`config.mk`:
```
export PLATFORM = asap7
export DESIGN_NAME = key_event_decoder
export DESIGN_NICKNAME = d
export VERILOG_FILES = /design/src/rtl/key_event_decoder.sv
export SDC_FILE = /design/constraint.sdc
export NUM_CORES = 1
export LEC_CHECK = 0
export ABC_AREA = 1
export BUFFER_PORTS_ARGS = -buffer_cell BUFx3_ASAP7_75t_R
export CAP_MARGIN = 20
export CORE_ASPECT_RATIO = 0.7
export CORE_MARGIN = 1.5
export CORE_UTILIZATION = 47
export CORNER = TC
export CTS_CLUSTER_DIAMETER = 8
export DETAILED_ROUTE_END_ITERATION = 6
export GPL_TIMING_DRIVEN = 0
export PLACE_DENSITY = 0.66
export SYNTH_ARGS = -nofsm -noshare
export SYNTH_HDL_FRONTEND = slang
export SYNTH_SLANG_ARGS = --single-unit
```
`constraint.sdc`:
```
# times in ps, capacitances in fF
create_clock -name CLK100MHZ -period 599 [get_ports CLK100MHZ]
set_input_delay 119.8 -clock CLK100MHZ [delete_from_list [all_inputs] [get_ports CLK100MHZ]]
set_output_delay 119.8 -clock CLK100MHZ [all_outputs]
set_load 1 [all_outputs]
```
`src/rtl/key_event_decoder.sv`:
```
`default_nettype none
// ============================================================================
// Module      : key_event_decoder
// Description : PS/2 scan-byte parser producing key press/release events for
//               ten mapped keys, with a live pressed bitmap and an event FIFO.
// Revision    : 1.0 - initial release
// ============================================================================
module key_event_decoder #(
    parameter int FIFO_DEPTH       = 4,
    parameter int PREFIX_TIMEOUT_W = 20
) (
    input  logic       CLK100MHZ,
    input  logic       CPU_RESETN,
    input  logic [7:0] scan_byte,
    input  logic       scan_flag,
    output logic       evt_valid,
    input  logic       evt_ready,
    output logic [3:0] evt_code,
    output logic       evt_make,
    output logic [9:0] key_state,
    output logic       fifo_ovf
);

    localparam int                      c_AW    = $clog2(FIFO_DEPTH);
    localparam logic [c_AW:0]           c_FULL  = (c_AW + 1)'(FIFO_DEPTH);
    localparam logic [PREFIX_TIMEOUT_W-1:0] c_TMAX = {PREFIX_TIMEOUT_W{1'b1}};

    localparam logic [7:0] c_EXT_PFX = 8'hE0;
    localparam logic [7:0] c_BRK_PFX = 8'hF0;
    localparam logic [7:0] c_PAU_PFX = 8'hE1;

    typedef enum logic [2:0] {
        ST_IDLE    = 3'd0,
        ST_EXT     = 3'd1,
        ST_BRK     = 3'd2,
        ST_EXT_BRK = 3'd3,
        ST_SKIP    = 3'd4
    } state_t;

    // Returns {hit, index} for single-byte codes.
    function automatic logic [4:0] map_normal(input logic [7:0] b);
        case (b)
            8'h1D:   return {1'b1, 4'd0};
            8'h1C:   return {1'b1, 4'd1};
            8'h1B:   return {1'b1, 4'd2};
            8'h23:   return {1'b1, 4'd3};
            8'h29:   return {1'b1, 4'd4};
            8'h76:   return {1'b1, 4'd5};
            default: return 5'd0;
        endcase
    endfunction

    // Returns {hit, index} for codes following an E0 prefix.
    function automatic logic [4:0] map_ext(input logic [7:0] b);
        case (b)
            8'h75:   return {1'b1, 4'd6};
            8'h6B:   return {1'b1, 4'd7};
            8'h72:   return {1'b1, 4'd8};
            8'h74:   return {1'b1, 4'd9};
            default: return 5'd0;
        endcase
    endfunction

    state_t                      r_state;
    logic [2:0]                  r_skip_cnt;
    logic [PREFIX_TIMEOUT_W-1:0] r_timeout;
    logic                        r_flag_d;

    logic       w_byte_evt;
    logic       w_is_prefix;
    logic [4:0] w_map;
    logic       w_dec_hit;
    logic [3:0] w_dec_idx;
    logic       w_dec_make;
    logic       w_push;

    assign w_byte_evt  = scan_flag & ~r_flag_d;
    assign w_is_prefix = (scan_byte == c_EXT_PFX) || (scan_byte == c_BRK_PFX) ||
                         (scan_byte == c_PAU_PFX);

    always_ff @(posedge CLK100MHZ) begin
        if (!CPU_RESETN) begin
            r_flag_d <= 1'b1;
        end else begin
            r_flag_d <= scan_flag;
        end
    end

    // Prefix bytes never decode; in EXT an E1 simply misses the extended map.
    always_comb begin
        w_map      = 5'd0;
        w_dec_make = 1'b0;
        if (w_byte_evt && !w_is_prefix) begin
            case (r_state)
                ST_IDLE: begin
                    w_map      = map_normal(scan_byte);
                    w_dec_make = 1'b1;
                end
                ST_EXT: begin
                    w_map      = map_ext(scan_byte);
                    w_dec_make = 1'b1;
                end
                ST_BRK: begin
                    w_map      = map_normal(scan_byte);
                    w_dec_make = 1'b0;
                end
                ST_EXT_BRK: begin
                    w_map      = map_ext(scan_byte);
                    w_dec_make = 1'b0;
                end
                default: begin
                    w_map      = 5'd0;
                    w_dec_make = 1'b0;
                end
            endcase
        end
    end

    assign w_dec_hit = w_map[4];
    assign w_dec_idx = w_map[3:0];

    // Typematic repeats and releases of keys not held produce no event.
    assign w_push = w_dec_hit &
                    (w_dec_make ? ~key_state[w_dec_idx] : key_state[w_dec_idx]);

    always_ff @(posedge CLK100MHZ) begin
        if (!CPU_RESETN) begin
            r_state    <= ST_IDLE;
            r_skip_cnt <= 3'd0;
            r_timeout  <= '0;
        end else begin
            if (r_state == ST_IDLE || w_byte_evt || r_timeout == c_TMAX) begin
                r_timeout <= '0;
            end else begin
                r_timeout <= r_timeout + 1'b1;
            end

            case (r_state)
                ST_IDLE: begin
                    if (w_byte_evt) begin
                        if (scan_byte == c_EXT_PFX) begin
                            r_state <= ST_EXT;
                        end else if (scan_byte == c_BRK_PFX) begin
                            r_state <= ST_BRK;
                        end else if (scan_byte == c_PAU_PFX) begin
                            r_state    <= ST_SKIP;
                            r_skip_cnt <= 3'd7;
                        end
                    end
                end
                ST_EXT: begin
                    if (w_byte_evt) begin
                        if (scan_byte == c_BRK_PFX) begin
                            r_state <= ST_EXT_BRK;
                        end else if (scan_byte != c_EXT_PFX) begin
                            r_state <= ST_IDLE;
                        end
                    end else if (r_timeout == c_TMAX) begin
                        r_state <= ST_IDLE;
                    end
                end
                ST_BRK, ST_EXT_BRK: begin
                    if (w_byte_evt || r_timeout == c_TMAX) begin
                        r_state <= ST_IDLE;
                    end
                end
                ST_SKIP: begin
                    if (w_byte_evt) begin
                        if (r_skip_cnt == 3'd1) begin
                            r_state    <= ST_IDLE;
                            r_skip_cnt <= 3'd0;
                        end else begin
                            r_skip_cnt <= r_skip_cnt - 3'd1;
                        end
                    end else if (r_timeout == c_TMAX) begin
                        r_state    <= ST_IDLE;
                        r_skip_cnt <= 3'd0;
                    end
                end
                default: begin
                    r_state    <= ST_IDLE;
                    r_skip_cnt <= 3'd0;
                end
            endcase
        end
    end

    always_ff @(posedge CLK100MHZ) begin
        if (!CPU_RESETN) begin
            key_state <= 10'd0;
        end else if (w_push) begin
            key_state[w_dec_idx] <= w_dec_make;
        end
    end

    // ---------------- first-word-fall-through event FIFO ----------------
    logic [4:0]      r_mem [FIFO_DEPTH];
    logic [c_AW-1:0] r_wr_ptr;
    logic [c_AW-1:0] r_rd_ptr;
    logic [c_AW:0]   r_count;
    logic            w_full;
    logic            w_pop;
    logic            w_wr;

    assign w_full = (r_count == c_FULL);
    assign w_pop  = evt_valid & evt_ready;
    assign w_wr   = w_push & (~w_full | w_pop);

    always_ff @(posedge CLK100MHZ) begin
        if (w_wr) begin
            r_mem[r_wr_ptr] <= {w_dec_idx, w_dec_make};
        end
    end

    always_ff @(posedge CLK100MHZ) begin
        if (!CPU_RESETN) begin
            r_wr_ptr <= '0;
            r_rd_ptr <= '0;
            r_count  <= '0;
            fifo_ovf <= 1'b0;
        end else begin
            if (w_wr) begin
                r_wr_ptr <= r_wr_ptr + 1'b1;
            end
            if (w_pop) begin
                r_rd_ptr <= r_rd_ptr + 1'b1;
            end
            case ({w_wr, w_pop})
                2'b10:   r_count <= r_count + 1'b1;
                2'b01:   r_count <= r_count - 1'b1;
                default: r_count <= r_count;
            endcase
            if (w_push && w_full && !w_pop) begin
                fifo_ovf <= 1'b1;
            end
        end
    end

    assign evt_valid = (r_count != '0);
    assign evt_code  = evt_valid ? r_mem[r_rd_ptr][4:1] : 4'd0;
    assign evt_make  = evt_valid ? r_mem[r_rd_ptr][0]   : 1'b0;

endmodule
`default_nettype wire

```
# Word-level counts from Yosys, hierarchy flattened
# Memories as Yosys holds them, arrays and structs flattened. A register that Yosys moved wholly into a read port is not among the register bits.
# Cells that the tools add are included.
# word_totals
n_memories	1
inputBits	12
ff_bits	45
ram_bits	20
# mem_list
memory	words	width	rd	rd_ports_with_merged_regs	wr	line	text
r_mem	4	5	1	1	1	197	logic [4:0] r_mem [FIFO_DEPTH];
# classes
eq_ne	32
n_addsub	6
bitwise_logic	10
reduce_logical	22
n_mux	39
order_cmp	2
# op_table
op	count
3-bit two-way mux	18
8-bit by 7-bit == test with 1-bit output (second input constant)	5
5-bit case mux with 6 select lines	1
8-bit by 5-bit == test with 1-bit output (second input constant)	3
8-bit == test (second input constant)	3
20-bit by 1-bit adder with 20-bit output (second input constant)	1
20-bit == test (second input constant)	1
5-bit case mux with 4 select lines	1
8-bit by 6-bit == test with 1-bit output (second input constant)	2
3-bit case mux with 4 select lines	1
10-bit bitwise mux	1
5-bit case mux with 2 select lines	1
2-bit OR reduction	5
3-bit case mux with 3 select lines	1
1-bit two-way mux	8
2-bit inequality test (second input constant)	4
8-bit inequality test (second input constant)	1
3-bit by 1-bit == test with 1-bit output (second input constant)	2
3-bit by 2-bit == test with 1-bit output (second input constant)	2
3-bit == test (second input constant)	2
3-bit inequality test (second input constant)	2
3-bit case mux with 2 select lines	1
6-bit AND reduction	1
3-bit by 1-bit subtractor with 3-bit output (second input constant)	2
other kinds (25)	42

# Depth between registers and ports, before layout
# Gate-level depths: netlist of run 1.
# depth
ltp_word	14
mapped_depth	21
ltp_nobuf	20

# Worst setup path after synthesis of run 1
# No wires, ideal clock.
# synth_path
kind	input to register
from	in scan_byte[2]
to	mem r_mem[2][0]
required_time_ps	577.6
slack_ps	81.1
t_arrival_ps	496.6
path_buffers	1
stages	18
setup_time_ps	21.4
path_cell_list	BUFx6f -> NOR2x2 -> NAND2x2 -> INVx2 -> OAI21x1 -> NAND3x2 -> NOR2x2 -> NAND2x2 -> NOR2x1 -> AO21x1 -> NAND2x1 -> INVx2 -> AOI21x1 -> NOR2x2 -> OR4x2 -> NOR2x2 -> NAND2x1 -> OAI21x1
# synth_via
elab_chain_len	14
elab_cells_between_ends	30
classes_between	eq/ne: 13; mux: 10; bitwise: 3; reduce/logical: 4
# synth_rtl
element	line	text
start: declaration	14	input logic [7:0] scan_byte,
parallel branches: the longest is 14 deep, another holds 8-bit by 7-bit == test with 1-bit output	-	
end: declaration	197	
# Several ways; the timed one is not identified. The select of a mux whose other input is x is not followed.

# Worst setup path after layout of run 1
# layout_path
from	in scan_byte[0]
to	mem r_mem[2][1]
# The elaborated chain is that of the path after synthesis.

==> impl_summary.md, run 1 <==
Outcome
The run finished with clean final reports.

Floorplan
29 I/O pins were placed. The die covers 211 um2. The y dimension of the die is 12.6 um. The total core area is 129 um2.

The floorplan row count is 35. The initial utilization of the core area, before any placement, comes to 0.480. The floorplan step set the die width to 16.7 um.

Route
The top routing layer in use is M5. The detailed router's first-iteration violation count is 99. The wire length on M2 is 479 um. Summed over all nets, wire length on M4 after detailed routing comes to 66 um. The detailed-route wire length is 1050 um.

For this run, design rule violations remaining after detail routing come to 0. The number of vias per cell is 6.52. The detailed-route via count is 4187. The routed length per placed instance is 1.64 um. The detail route stage leaves a number of antenna-violating nets equal to 0. In the detailed route, the total length drawn on M3 is 484 um.

The number of iterations in the first detailed-routing pass is 3.

Synthesis
The share of synthesized registers carrying an async set or reset is 0. The number of different library cells in the post-synthesis netlist is 31. For this run, the leading register cell type out of synthesis is DFFHQNx1. The cell count after synthesis is 530.

The number of nets handed over by synthesis was 542. The post-synthesis register bit count is 67. In this run the cell area of the synthesized design comes to 61.9 um2. The sequential area share after synthesis is 0.315. The average instance in the mapped netlist occupies 0.117 um2. For this run, the number of Yosys warnings is 1.

Placed design
Input and output buffers added on the ports amount to 26. Before CTS, the worst setup slack after placement is 31.1 ps. The post-detailed-placement half-perimeter wirelength is 874 um. The weighted congestion at the end of routability-driven global placement is 0.521.

Final layout
The register cell area after layout is 19.5 um2. The number of antenna diodes in the final layout is 0. Fill cells in the final layout number 716. The multi-input gate area in the final layout is 37.4 um2. The ratio of cells with drive above 1 in the final layout is 0.206. The final net count is 579. The layout overhead on the synthesized area is 9.65%.

Setup path
The worst register-to-register path ends at r_mem[1][2]. The startpoint-to-endpoint class of the critical path is primary input to flip-flop. The number of cells on the worst reg-to-reg path is 18. The flop-to-flop setup slack is 97 ps.

The type of origin of the critical path is a primary input. Of all nets on the critical path, the largest fanout is 9. In this run the critical register-to-register path is launched from r_state[2]. For the worst setup path, the data required time is 648 ps. Data arrives at the worst endpoint at 550 ps.

The nature of the critical path endpoint is a flip-flop. The worst setup path startpoint is scan_byte[0].

Timing
The setup clock skew after layout is 4.59 ps. The final setup violation count is 0. The number of hold-slack violations in the final timing report is 0. The clock period could shrink to 502 ps. Setup repair after global routing left no endpoint under its margin.

The worst path meets setup with 97.1 ps of slack. The post-route clock period utilization is 0.838. The sum of negative setup slack is 0 ps. The max-slew violation total from the final report was 0. The slew of the pin with the lowest slew margin is 77.4 ps. The worst slew margin relative to its limit is 0.758. The fmax is 1990 MHz.

Global routing
The pin count of the biggest net entering global routing is 13. The global-route wire length before repair is 1770 um. The number of global-route vias before repair is 3935. In the global route stage, overall resource usage came out at 0.0625.

For this run the aggregate overflow at the end of global routing stands at 0.

Hold path
The path class of the lowest-slack min-delay path is flip-flop to flip-flop. The worst min-delay path startpoint is r_mem[0][4]. The worst min-delay path endpoint is r_mem[0][4]. The instance count along the most critical hold path is 1.

Power
The maximum vdd drop is 1.79 mV. The static leakage is 61.6 nW. Dividing total power by cell area gives a power density of 5820 mW/mm2.

Clock network
In this run the number of H-tree levels came out at 3. For this design, the CTS-stage hold fixing added 0 buffers. The insertion delay to the later sink of the worst-skew pair is 63 ps. TritonCTS built the clock tree.

Once the clock tree was built, the resizer swapped 0 gates to a different size. Counting the buffers created by CTS gives 9. After clock tree synthesis, the clock-pin slew on the worst setup and hold paths is 24 ps. In this run the post-CTS setup repair buffer count came out at 0. Counting along the longest clock path gives a buffer depth of 2. The clock root buffer master is BUFx4. The clock net in this run drives a total of 67 sinks.

Flow run
The max-cap violation count is 0.
per-layer routing:
layer | vias to the layer above | track usage
M3 | 151 | 0.115
M2 | 2242 | 0.156
M4 | 22 | 0.0184
M7 | - | 0
M6 | 0 | 0
M5 | 0 | 0.0149
M1 | 1772 | -
flip-flops by register name, summed over array words and instances, names as in the netlist, named ones only:
register / count
r_mem: 20
r_timeout: 20
key_state: 10
r_count: 3
r_skip_cnt: 3
r_state: 3
r_rd_ptr: 2
r_wr_ptr: 2
fifo_ovf: 1
r_flag_d: 1
cell usage after synthesis (8+ instances only):
cell type  instances  area [um2]
INVx1             80        3.50
NAND2x1           73        6.39
DFFHQNx1          67        19.5
NOR2x1            51        4.46
OAI21x1           46        5.37
AO21x1            38        3.32
AND3x1            37        3.24
AOI21x1           32        3.73
AND2x2            15        1.31
NOR2x2            13        1.90
OR3x1             11       0.962
NAND2x2           10        1.46
BUFx2              9       0.656
NAND3x1            9        1.44
INVx2              8       0.467
OA21x2             8       0.816
area by class of cell:
class | instances | share of cell area
inverter | 89 | 0.0595
clock buffer | 11 | 0.0182
buffer | 11 | 0.0140
clock inverter | 5 | 0.00623
sequential | 67 | 0.288
multi-input combinational | 363 | 0.551
timing repair buffer | 26 | 0.0335
tap | 70 | 0.0301
where the power goes:
part | internal (mW) | leakage [nW] | switching, mW
logic | 0.0633 | 45.1 | 0.0790
clock network | 0.0410 | 2.00 | 0.0509
registers | 0.150 | 14.6 | 0.0108
cells by family after synthesis:
logic type	Yosys count	share of synthesized area
buffers and inverters	100	0.0805
AO/OA/AOI/OAI	128	0.223
flip-flops	67	0.315
XOR/XNOR	5	0.0129
AND/OR/NAND/NOR	230	0.368
cell usage in the layout (no fill, tap or decap):
| master | instances |
|---|---|
| AND2x2 | 15 |
| AND3x1 | 37 |
| AND4x1 | 3 |
| AND5x1 | 1 |
| AO21x1 | 38 |
| AOI211x1 | 1 |
| AOI21x1 | 32 |
| AOI22x1 | 1 |
| BUFx10 | 1 |
| BUFx2 | 9 |
| BUFx3 | 26 |
| BUFx4 | 9 |
| BUFx4f | 1 |
| BUFx6f | 2 |
| DFFHQNx1 | 67 |
| INVx1 | 80 |
| INVx2 | 8 |
| INVx3 | 4 |
| INVx5 | 2 |
| NAND2x1 | 73 |
| NAND2x2 | 10 |
| NAND3x1 | 9 |
| NAND3x2 | 2 |
| NOR2x1 | 51 |
| NOR2x2 | 13 |
| NOR3x1 | 2 |
| OA211x2 | 1 |
| OA21x2 | 8 |
| OAI21x1 | 46 |
| OAI22x1 | 1 |
| OR2x2 | 1 |
| OR3x1 | 11 |
| OR4x1 | 1 |
| OR4x2 | 1 |
| XNOR2x2 | 2 |
| XOR2x2 | 3 |
metrics by stage:
stage / power [mW] / cell area (um2) / utilization / instances / hold slack (ps)
after global placement: 0.308 / 66.3 / 0.513 / 626 / 51.4
final: 0.395 / 67.9 / 0.526 / 642 / 50.8
after global routing: 0.410 / 67.9 / 0.526 / 642 / 53.0
after floorplan: 0.276 / 61.9 / - / 530 / 50.1
after CTS: 0.398 / 67.9 / 0.526 / 642 / 51.4
after detailed placement: 0.310 / 66.3 / 0.513 / 626 / 51.6
worst max-delay path by stage:
stage	endpoint	slack (ps)	depth (start not counted)
6_report	r_mem[2][1]	97	18
5_1_grt	r_mem[3][2]	81	18
3_3_place_gp	r_mem[2][0]	35	18
2_1_floorplan	r_mem[2][0]	81	18
3_5_place_dp	r_mem[2][1]	31	18
4_1_cts	r_mem[3][2]	99	19
critical path: stages:
cell	delay [ps]
BUFx3	22
NOR2x2	23
NAND2x2	19
INVx2	12
OAI21x1	16
NAND3x2	22
NOR2x2	27
NAND2x2	37
NOR2x1	16
AO21x1	26
NAND2x1	20
INVx2	12
AOI21x1	23
NOR2x2	22
OR4x2	62
NOR2x2	36
NAND2x1	18
OAI21x1	10
No activity file was read; power rests on OpenSTA's default activity.
==> run 2, diff against run 1 <==
ABC_AREA = 0   (was 1)
clock period = 505 ps   (was 599 ps; I/O delays follow)
==> impl_summary.md, run 2 <==
Synthesis
The sequential area share after synthesis was 0.333 (was 0.315). Top post-synthesis cells by area: DFFHQNx1 (33%), AND3x1 (8.8%), OA21x2 (6.9%) (was DFFHQNx1 (32%), NAND2x1 (10%), OAI21x1 (8.7%)). The per-instance average area after synthesis is 0.120 um2 (was 0.117 um2).

Synth cell count leaders: DFFHQNx1 (67), AND3x1 (59), INVx1 (51), NAND2x1 (45), OA21x2 (40) (was INVx1 (80), NAND2x1 (73), DFFHQNx1 (67), NOR2x1 (51), OAI21x1 (46)). The area of the mapped netlist is 58.7 um2 (was 61.9 um2). The share of synthesized registers carrying an async set or reset is 0 (unchanged). The most frequently used cell type in the post-synthesis netlist is DFFHQNx1 (was INVx1). The post-synthesis register bit count was 67 (unchanged). The post-synthesis net count is 500 (was 542). The fraction of post-synthesis cell area in the top cell type by area is 0.333 (was 0.315). The cell type with the largest total area after synthesis is DFFHQNx1 (unchanged). The number of warning messages in the yosys log came to 1 (unchanged). The number of different library cells in the post-synthesis netlist came to 28 (was 31). The dominant synthesized flop cell is DFFHQNx1 (unchanged).

The cell count after synthesis is 488 (was 530).

Route
The remaining antenna violation count after routing was 0 (unchanged). The routed length per placed instance is 2.00 um (was 1.64 um). The number of vias per cell is 7.52 (was 6.52). The residual DRC count was 0 (unchanged). The detailed router's first-iteration violation count came to 106 (was 99).

The number of iterations in the first detailed-routing pass is 4 (was 3). The detailed-route wire length is 1200 um (was 1050 um). The detailed-route via count is 4513 (was 4187).

Power
The maximum vdd drop is 1.96 mV (was 1.79 mV). The static leakage is 67.5 nW (was 61.6 nW). The switching power came to 0.113 mW (was 0.141 mW).

The power density over the cells is 6190 mW/mm2 (was 5820 mW/mm2). The part of the power in combinational logic was 0.217 (was 0.360). The post-layout total power is 0.408 mW (was 0.395 mW). The sequential cell fraction of total power came to 0.423 (was 0.407).

The clock network fraction of design power is 0.360 (was 0.233). The internal power came to 0.295 mW (was 0.254 mW). The fraction of power spent switching nets is 0.278 (was 0.356).

Clock network
The number of clock sinks seen by CTS is 67 (unchanged). The TritonCTS clock tree is built (unchanged). The register clock-pin slew on the reported worst setup and hold paths is 24 ps (about the same). The insertion delay to the later sink of the worst-skew pair is 63 ps (about the same). The maximum root-to-sink buffer count came to 2 (unchanged).

The clock root buffer master was BUFx4 (unchanged). The post-cts hold buffer count was 0 (unchanged). The CTS H-tree depth is 3 (unchanged). The number of buffers inserted during clock tree synthesis is 9 (unchanged).

Timing
Unrepaired setup endpoints after global routing: false (unchanged). Subtracting the final worst setup slack from the clock period gives 495 ps. The max-slew violation total from the final report is 0 (unchanged). Timing would allow up to 2020 MHz. The number of hold-slack violations in the final timing report is 0 (unchanged).

The final setup violation count is 0 (unchanged). The sum of negative setup slack was 0 ps (unchanged). The slew of the pin with the lowest slew margin is 97.9 ps (was 77.4 ps). The worst hold slack across all endpoints is 52.5 ps (was 50.8 ps).

The setup clock skew after layout is 4.55 ps (was 4.59 ps). The worst slew margin relative to its limit was 0.694 (was 0.758). The post-route clock period utilization is 0.981. The setup slack of the critical path after layout is 9.62 ps (was 97.1 ps).

Final layout
The ratio of cells with drive above 1 in the final layout is 0.348 (was 0.206). The leading cell type in the layout, fill and taps excluded is DFFHQNx1 (was INVx1). The layout overhead on the synthesized area is 12.4% (was 9.65%). The final net count is 540 (was 579). Top library cells by usage in the layout, fill and taps aside: DFFHQNx1 (67), AND3x1 (58), INVx1 (51) (was INVx1 (80), NAND2x1 (73), DFFHQNx1 (67)).

Registers with the most flip-flops: r_mem (20), r_timeout (20), key_state (10) (unchanged). The number of antenna repair diodes is 0 (unchanged). The number of non-filler instances in the completed layout is 600 (was 642).

Setup path
The type of origin of the critical path is a primary input (unchanged). The data required time at the worst endpoint is 562 ps (was 648 ps). The startpoint-to-endpoint class of the critical path is primary input to flip-flop (unchanged).

The data arrival at the endpoint of the critical path came to 552 ps (was 550 ps). CP cell instances: BUFx3 -> INVx1 -> OR5x1 -> OAI21x1 -> AO21x1 -> AO221x1 -> OA211x2 -> OA21x2 -> AOI211x1 -> OR5x1 -> OA211x2 -> AO21x1 (was BUFx3 -> NOR2x2 -> NAND2x2 -> INVx2 -> OAI21x1 -> NAND3x2 -> NOR2x2 -> NAND2x2 -> NOR2x1 -> AO21x1 -> NAND2x1 -> INVx2 -> AOI21x1 -> NOR2x2 -> OR4x2 -> NOR2x2 -> NAND2x1 -> OAI21x1). The peak fanout along the critical path is 8 (was 9). The cell type group with the largest total delay on the critical path is compound AO/OA/AOI/OAI gates (was simple AND/OR/NAND/NOR gates).

The nature of the critical path endpoint is a flip-flop (unchanged). The highest-delay cell along the critical path was OR5x1 (was OR4x2). The largest incremental delay on the critical path is 69 ps (was 62 ps). The buffer and inverter count on the worst path is 2 (was 3).

Floorplan
The floorplan row count is 34 (was 35). The die area is 202 um2 (was 211 um2). The total core area was 122 um2 (was 129 um2).

The effective utilization at floorplan came to 0.480 (about the same). The y dimension of the die is 12.4 um (was 12.6 um). The width of the chip is 16.4 um (was 16.7 um). The number of top-level pins is 29 (unchanged).

Placed design
The count of input and output buffers is 24 (was 26). The post-detailed-placement half-perimeter wirelength was 913 um (was 874 um). The post-placement cell count came to 580 (was 626).

The weighted congestion at the end of routability-driven global placement was 0.586 (was 0.521). The placement-stage worst setup slack is -48.2 ps (was 31.1 ps).

Flow run
The max-cap violation count came to 0 (unchanged).

Global routing
The pin count of the biggest net entering global routing is 13 (unchanged). The number of global-route vias before repair is 4025 (was 3935). The remaining global-route overflow was 0 (unchanged). The global-route wire length before repair is 1930 um (was 1770 um). The all-layer global routing usage is 0.0732 (was 0.0625).

Hold path
The path class of the lowest-slack min-delay path was flip-flop to flip-flop (unchanged).

Outcome
Run status: completed (unchanged).
## run 2: cell count changes in the layout (fill, tap and decap cells not counted), sizes merged, moves of 21 or more
cell and delta:
OA211 +22, INV -41, AND3 +22, NOR2 -53
NAND2 -38, OAI21 -35, OA21 +32, AND2 +21
## run 2: power groups by stage
stage	Clock, mW	Sequential [mW]	Combinational [mW]
after global placement	0	0.180	0.0858
after detailed placement	0	0.180	0.0863
final	0.147	0.173	0.0885
after floorplan	0	0.179	0.0748
after global routing	0.154	0.173	0.0934
after CTS	0.149	0.173	0.0882
## run 2: routing by layer
metal	track usage	vias up	part of all wire	wire (um)
M7	0	-	0	0
M3	0.125	222	0.43	515
M5	0.0133	0	0.019	23
M2	0.196	2459	0.46	549
M4	0.0242	28	0.090	108
M1	-	1804	-	-
M6	0	0	0	0
## run 2: timing repair
action	4_1_cts	5_1_grt
gates resized for setup	0	0
setup endpoints to repair	3	3
endpoints found under the hold margin	0	0
pin swaps	2	1
setup buffers	3	2
## run 2: worst paths after layout
kind | start | end | slack (ps) | cells past startpoint
max | scan_byte[5] | r_count[0] | 10 | 12
min reg2reg | r_timeout[19] | r_timeout[19] | 53 | 1
min | r_timeout[19] | r_timeout[19] | 53 | 1
max reg2reg | r_timeout[2] | r_skip_cnt[1] | 17 | 11
## run 2: cells by family (layout without fill, tap and decap cells)
group	count (synthesis)	after routing	synth area share
buf+inv	68	112	0.0591
compound gates	130	130	0.247
xor+xnor	8	8	0.0218
flops	67	67	0.333
simple gates	215	215	0.340
## run 2: per-stage QoR
stage,utilization,area [um2]
CTS,0.538,65.8
global route,0.539,66.0
floorplan,-,59.1
finish,0.539,66.0
detailed placement,0.516,63.2
global placement,0.516,63.2
## run 2: final cells by class
cell class	instances	area (um2)
Timing Repair Buffer	29	2.54
Buffer	17	1.33
Fill cell	649	56.4
Sequential cell	67	19.5
Clock buffer	13	2.11
Multi-Input combinational cell	353	36.0
Clock inverter	2	0.233
Inverter	51	2.23
Tap cell	68	1.98
==> run 3, diff against run 2 <==
BUFFER_PORTS_ARGS = -buffer_cell BUFx2_ASAP7_75t_R   (was -buffer_cell BUFx3_ASAP7_75t_R)
==> impl_summary.md, run 3 (synthesis results as in run 2) <==
Setup path
CP cell instances: BUFx2 -> INVx1 -> OR5x1 -> OAI21x1 -> AO21x1 -> AO221x1 -> OA211x2 -> OA21x2 -> AOI211x1 -> OR5x1 -> OA211x2 -> AO21x1 (was BUFx3 -> INVx1 -> OR5x1 -> OAI21x1 -> AO21x1 -> AO221x1 -> OA211x2 -> OA21x2 -> AOI211x1 -> OR5x1 -> OA211x2 -> AO21x1). The highest-delay cell along the critical path is OR5x1 (unchanged). The nature of the critical path endpoint is a flip-flop (unchanged). The startpoint-to-endpoint class of the critical path is primary input to flip-flop (unchanged).

The buffer and inverter count on the worst path is 2 (unchanged). The type of origin of the critical path is a primary input (unchanged). The peak fanout along the critical path came to 8 (unchanged). The largest incremental delay on the critical path is 69 ps (about the same). The data required time at the worst endpoint is 563 ps (was 562 ps). The cell type group with the largest total delay on the critical path is compound AO/OA/AOI/OAI gates (unchanged). The data arrival at the endpoint of the critical path is 547 ps (was 552 ps).

Timing
The number of hold-slack violations in the final timing report is 0 (unchanged). The final critical delay including setup and external delays is 489 ps (was 495 ps). The slew of the pin with the lowest slew margin is 98.7 ps (was 97.9 ps). The max-slew violation total from the final report is 0 (unchanged). The setup clock skew after layout is 4.75 ps (was 4.55 ps). The post-route clock period utilization is 0.968 (was 0.981). The fmax is 2050 MHz (was 2020 MHz). The final setup violation count is 0 (unchanged). The worst slew margin relative to its limit is 0.692 (was 0.694). Unrepaired setup endpoints after global routing: false (unchanged).

Route
The routed length per placed instance was 1.99 um (was 2.00 um). The residual DRC count is 0 (unchanged). The remaining antenna violation count after routing came to 0 (unchanged). The detailed-route via count is 4575 (was 4513). The number of vias per cell came to 7.59 (was 7.52). The detailed router's first-iteration violation count is 149 (was 106). The wire length on M2 is 549 um (unchanged). The M4 wire length is 117 um (was 108 um). The number of iterations in the first detailed-routing pass is 3 (was 4). The total length of routed M3 wires is 511 um (was 515 um). The detailed-route wire length is 1200 um (about the same).

Floorplan
The y dimension of the die is 12.4 um (unchanged). The number of top-level pins is 29 (unchanged). The floorplan row count came to 34 (unchanged).

The total core area is 122 um2 (unchanged). The effective utilization at floorplan was 0.480 (unchanged). The width of the chip came to 16.4 um (unchanged). The die area is 202 um2 (unchanged).

Clock network
The register clock-pin slew on the reported worst setup and hold paths is 23 ps (was 24 ps). The TritonCTS clock tree is built (unchanged). The CTS H-tree depth was 3 (unchanged).

The clock root buffer master was BUFx4 (unchanged). The number of clock sinks seen by CTS is 67 (unchanged). The number of buffers inserted during clock tree synthesis is 9 (unchanged). The insertion delay to the later sink of the worst-skew pair is 63 ps (about the same). The maximum root-to-sink buffer count is 2 (unchanged).

The number of resized instances in the post-cts repair step is 0 (unchanged).

Power
The clock network fraction of design power is 0.349 (was 0.360). The maximum vdd drop is 1.71 mV (was 1.96 mV). The power density over the cells came to 6120 mW/mm2 (was 6190 mW/mm2). The fraction of power spent switching nets came to 0.283 (was 0.278).

The internal power came to 0.288 mW (was 0.295 mW). The switching power came to 0.114 mW (was 0.113 mW). The post-layout total power is 0.402 mW (was 0.408 mW).

The static leakage is 66.3 nW (was 67.5 nW). The part of the power in combinational logic is 0.222 (was 0.217). The sequential cell fraction of total power is 0.429 (was 0.423).

Final layout
Top library cells by usage in the layout, fill and taps aside: DFFHQNx1 (67), AND3x1 (58), INVx1 (51) (unchanged). The layout overhead on the synthesized area is 11.9% (was 12.4%). The number of antenna repair diodes is 0 (unchanged). The final core utilization was 0.537 (was 0.539). The ratio of cells with drive above 1 in the final layout is 0.351 (was 0.348). The leading cell type in the layout, fill and taps excluded is DFFHQNx1 (unchanged). The number of inserted filler cells in the final layout is 662 (was 649). The final net count is 542 (was 540). Registers with the most flip-flops: r_mem (20), r_timeout (20), key_state (10) (unchanged).

Outcome
Run status: completed (unchanged).

Hold path
The path class of the lowest-slack min-delay path was flip-flop to flip-flop (unchanged).

Placed design
The post-detailed-placement half-perimeter wirelength was 913 um (about the same). The count of input and output buffers came to 24 (unchanged). The weighted congestion at the end of routability-driven global placement is 0.590 (was 0.586).

Global routing
The pin count of the biggest net entering global routing was 13 (unchanged). The global-route wire length before repair is 1930 um (about the same). The number of global-route vias before repair came to 4024 (was 4025).

The remaining global-route overflow is 0 (unchanged). The all-layer global routing usage is 0.0734 (was 0.0732).

Flow run
The max-cap violation count is 0 (unchanged).
## run 3: path summary, 6_finish.rpt
| check | from | to | cells past startpoint | slack, ps |
|---|---|---|---|---|
| setup / recovery | scan_byte[5] | r_count[0] | 12 | 16 |
| hold / removal | r_timeout[19] | r_timeout[19] | 1 | 53 |
| setup reg to reg | r_timeout[2] | r_skip_cnt[1] | 11 | 17 |
| hold reg to reg | r_timeout[19] | r_timeout[19] | 1 | 53 |
## run 3: area by class of cell
| type | instances | area (um2) | area share |
|---|---|---|---|
| Clock buffer | 13 | 1.97 | 0.0300 |
| Tap cell | 68 | 1.98 | 0.0302 |
| Clock inverter | 3 | 0.262 | 0.00399 |
| Timing Repair Buffer | 31 | 2.36 | 0.0359 |
| Inverter | 51 | 2.23 | 0.0339 |
| Buffer | 17 | 1.33 | 0.0202 |
| Sequential cell | 67 | 19.5 | 0.297 |
| Multi-Input combinational cell | 353 | 36.0 | 0.548 |
## run 3: repair_timing
action | CTS | global route
pin swaps | 2 | 2
gates cloned | 0 | 0
hold buffers | 0 | 0
endpoints found under the setup margin | 3 | 11
setup buffers | 3 | 4
## run 3: worst register-to-register path, delay by kind of cell, from the launching register on
kind | cells | stage delay [ps]
simple gates | 8 | 331
compound gates | 3 | 91
flops | 1 | 63
## run 3: per-layer routing
metal  track usage  part of all wire
M7               0                 0
M6               0                 0
M5          0.0135             0.020
M4          0.0273             0.097
M3           0.127              0.43
M2           0.191              0.46
## run 3: power by group through the flow
stage / combinational, mW / clock [mW] / sequential, mW
floorplan: 0.0748 / 0 / 0.179
global route: 0.0942 / 0.147 / 0.173
CTS: 0.0879 / 0.142 / 0.173
detailed placement: 0.0861 / 0 / 0.180
finish: 0.0892 / 0.140 / 0.173
global placement: 0.0851 / 0 / 0.180
## run 3: per-stage QoR
stage                     hold slack [ps]  std cells  worst slack [ps]  instance area [um2]  TNS (ps)
after floorplan                      50.9        488              1.88                 59.1         0
after global placement               52.3        580             -51.5                 62.9     -1470
after detailed placement             53.3        580             -56.2                 62.9     -1632
after CTS                            53.1        599              10.9                 65.4         0
after global routing                 55.3        603              2.99                 65.7         0
final                                52.5        603              16.1                 65.7         0
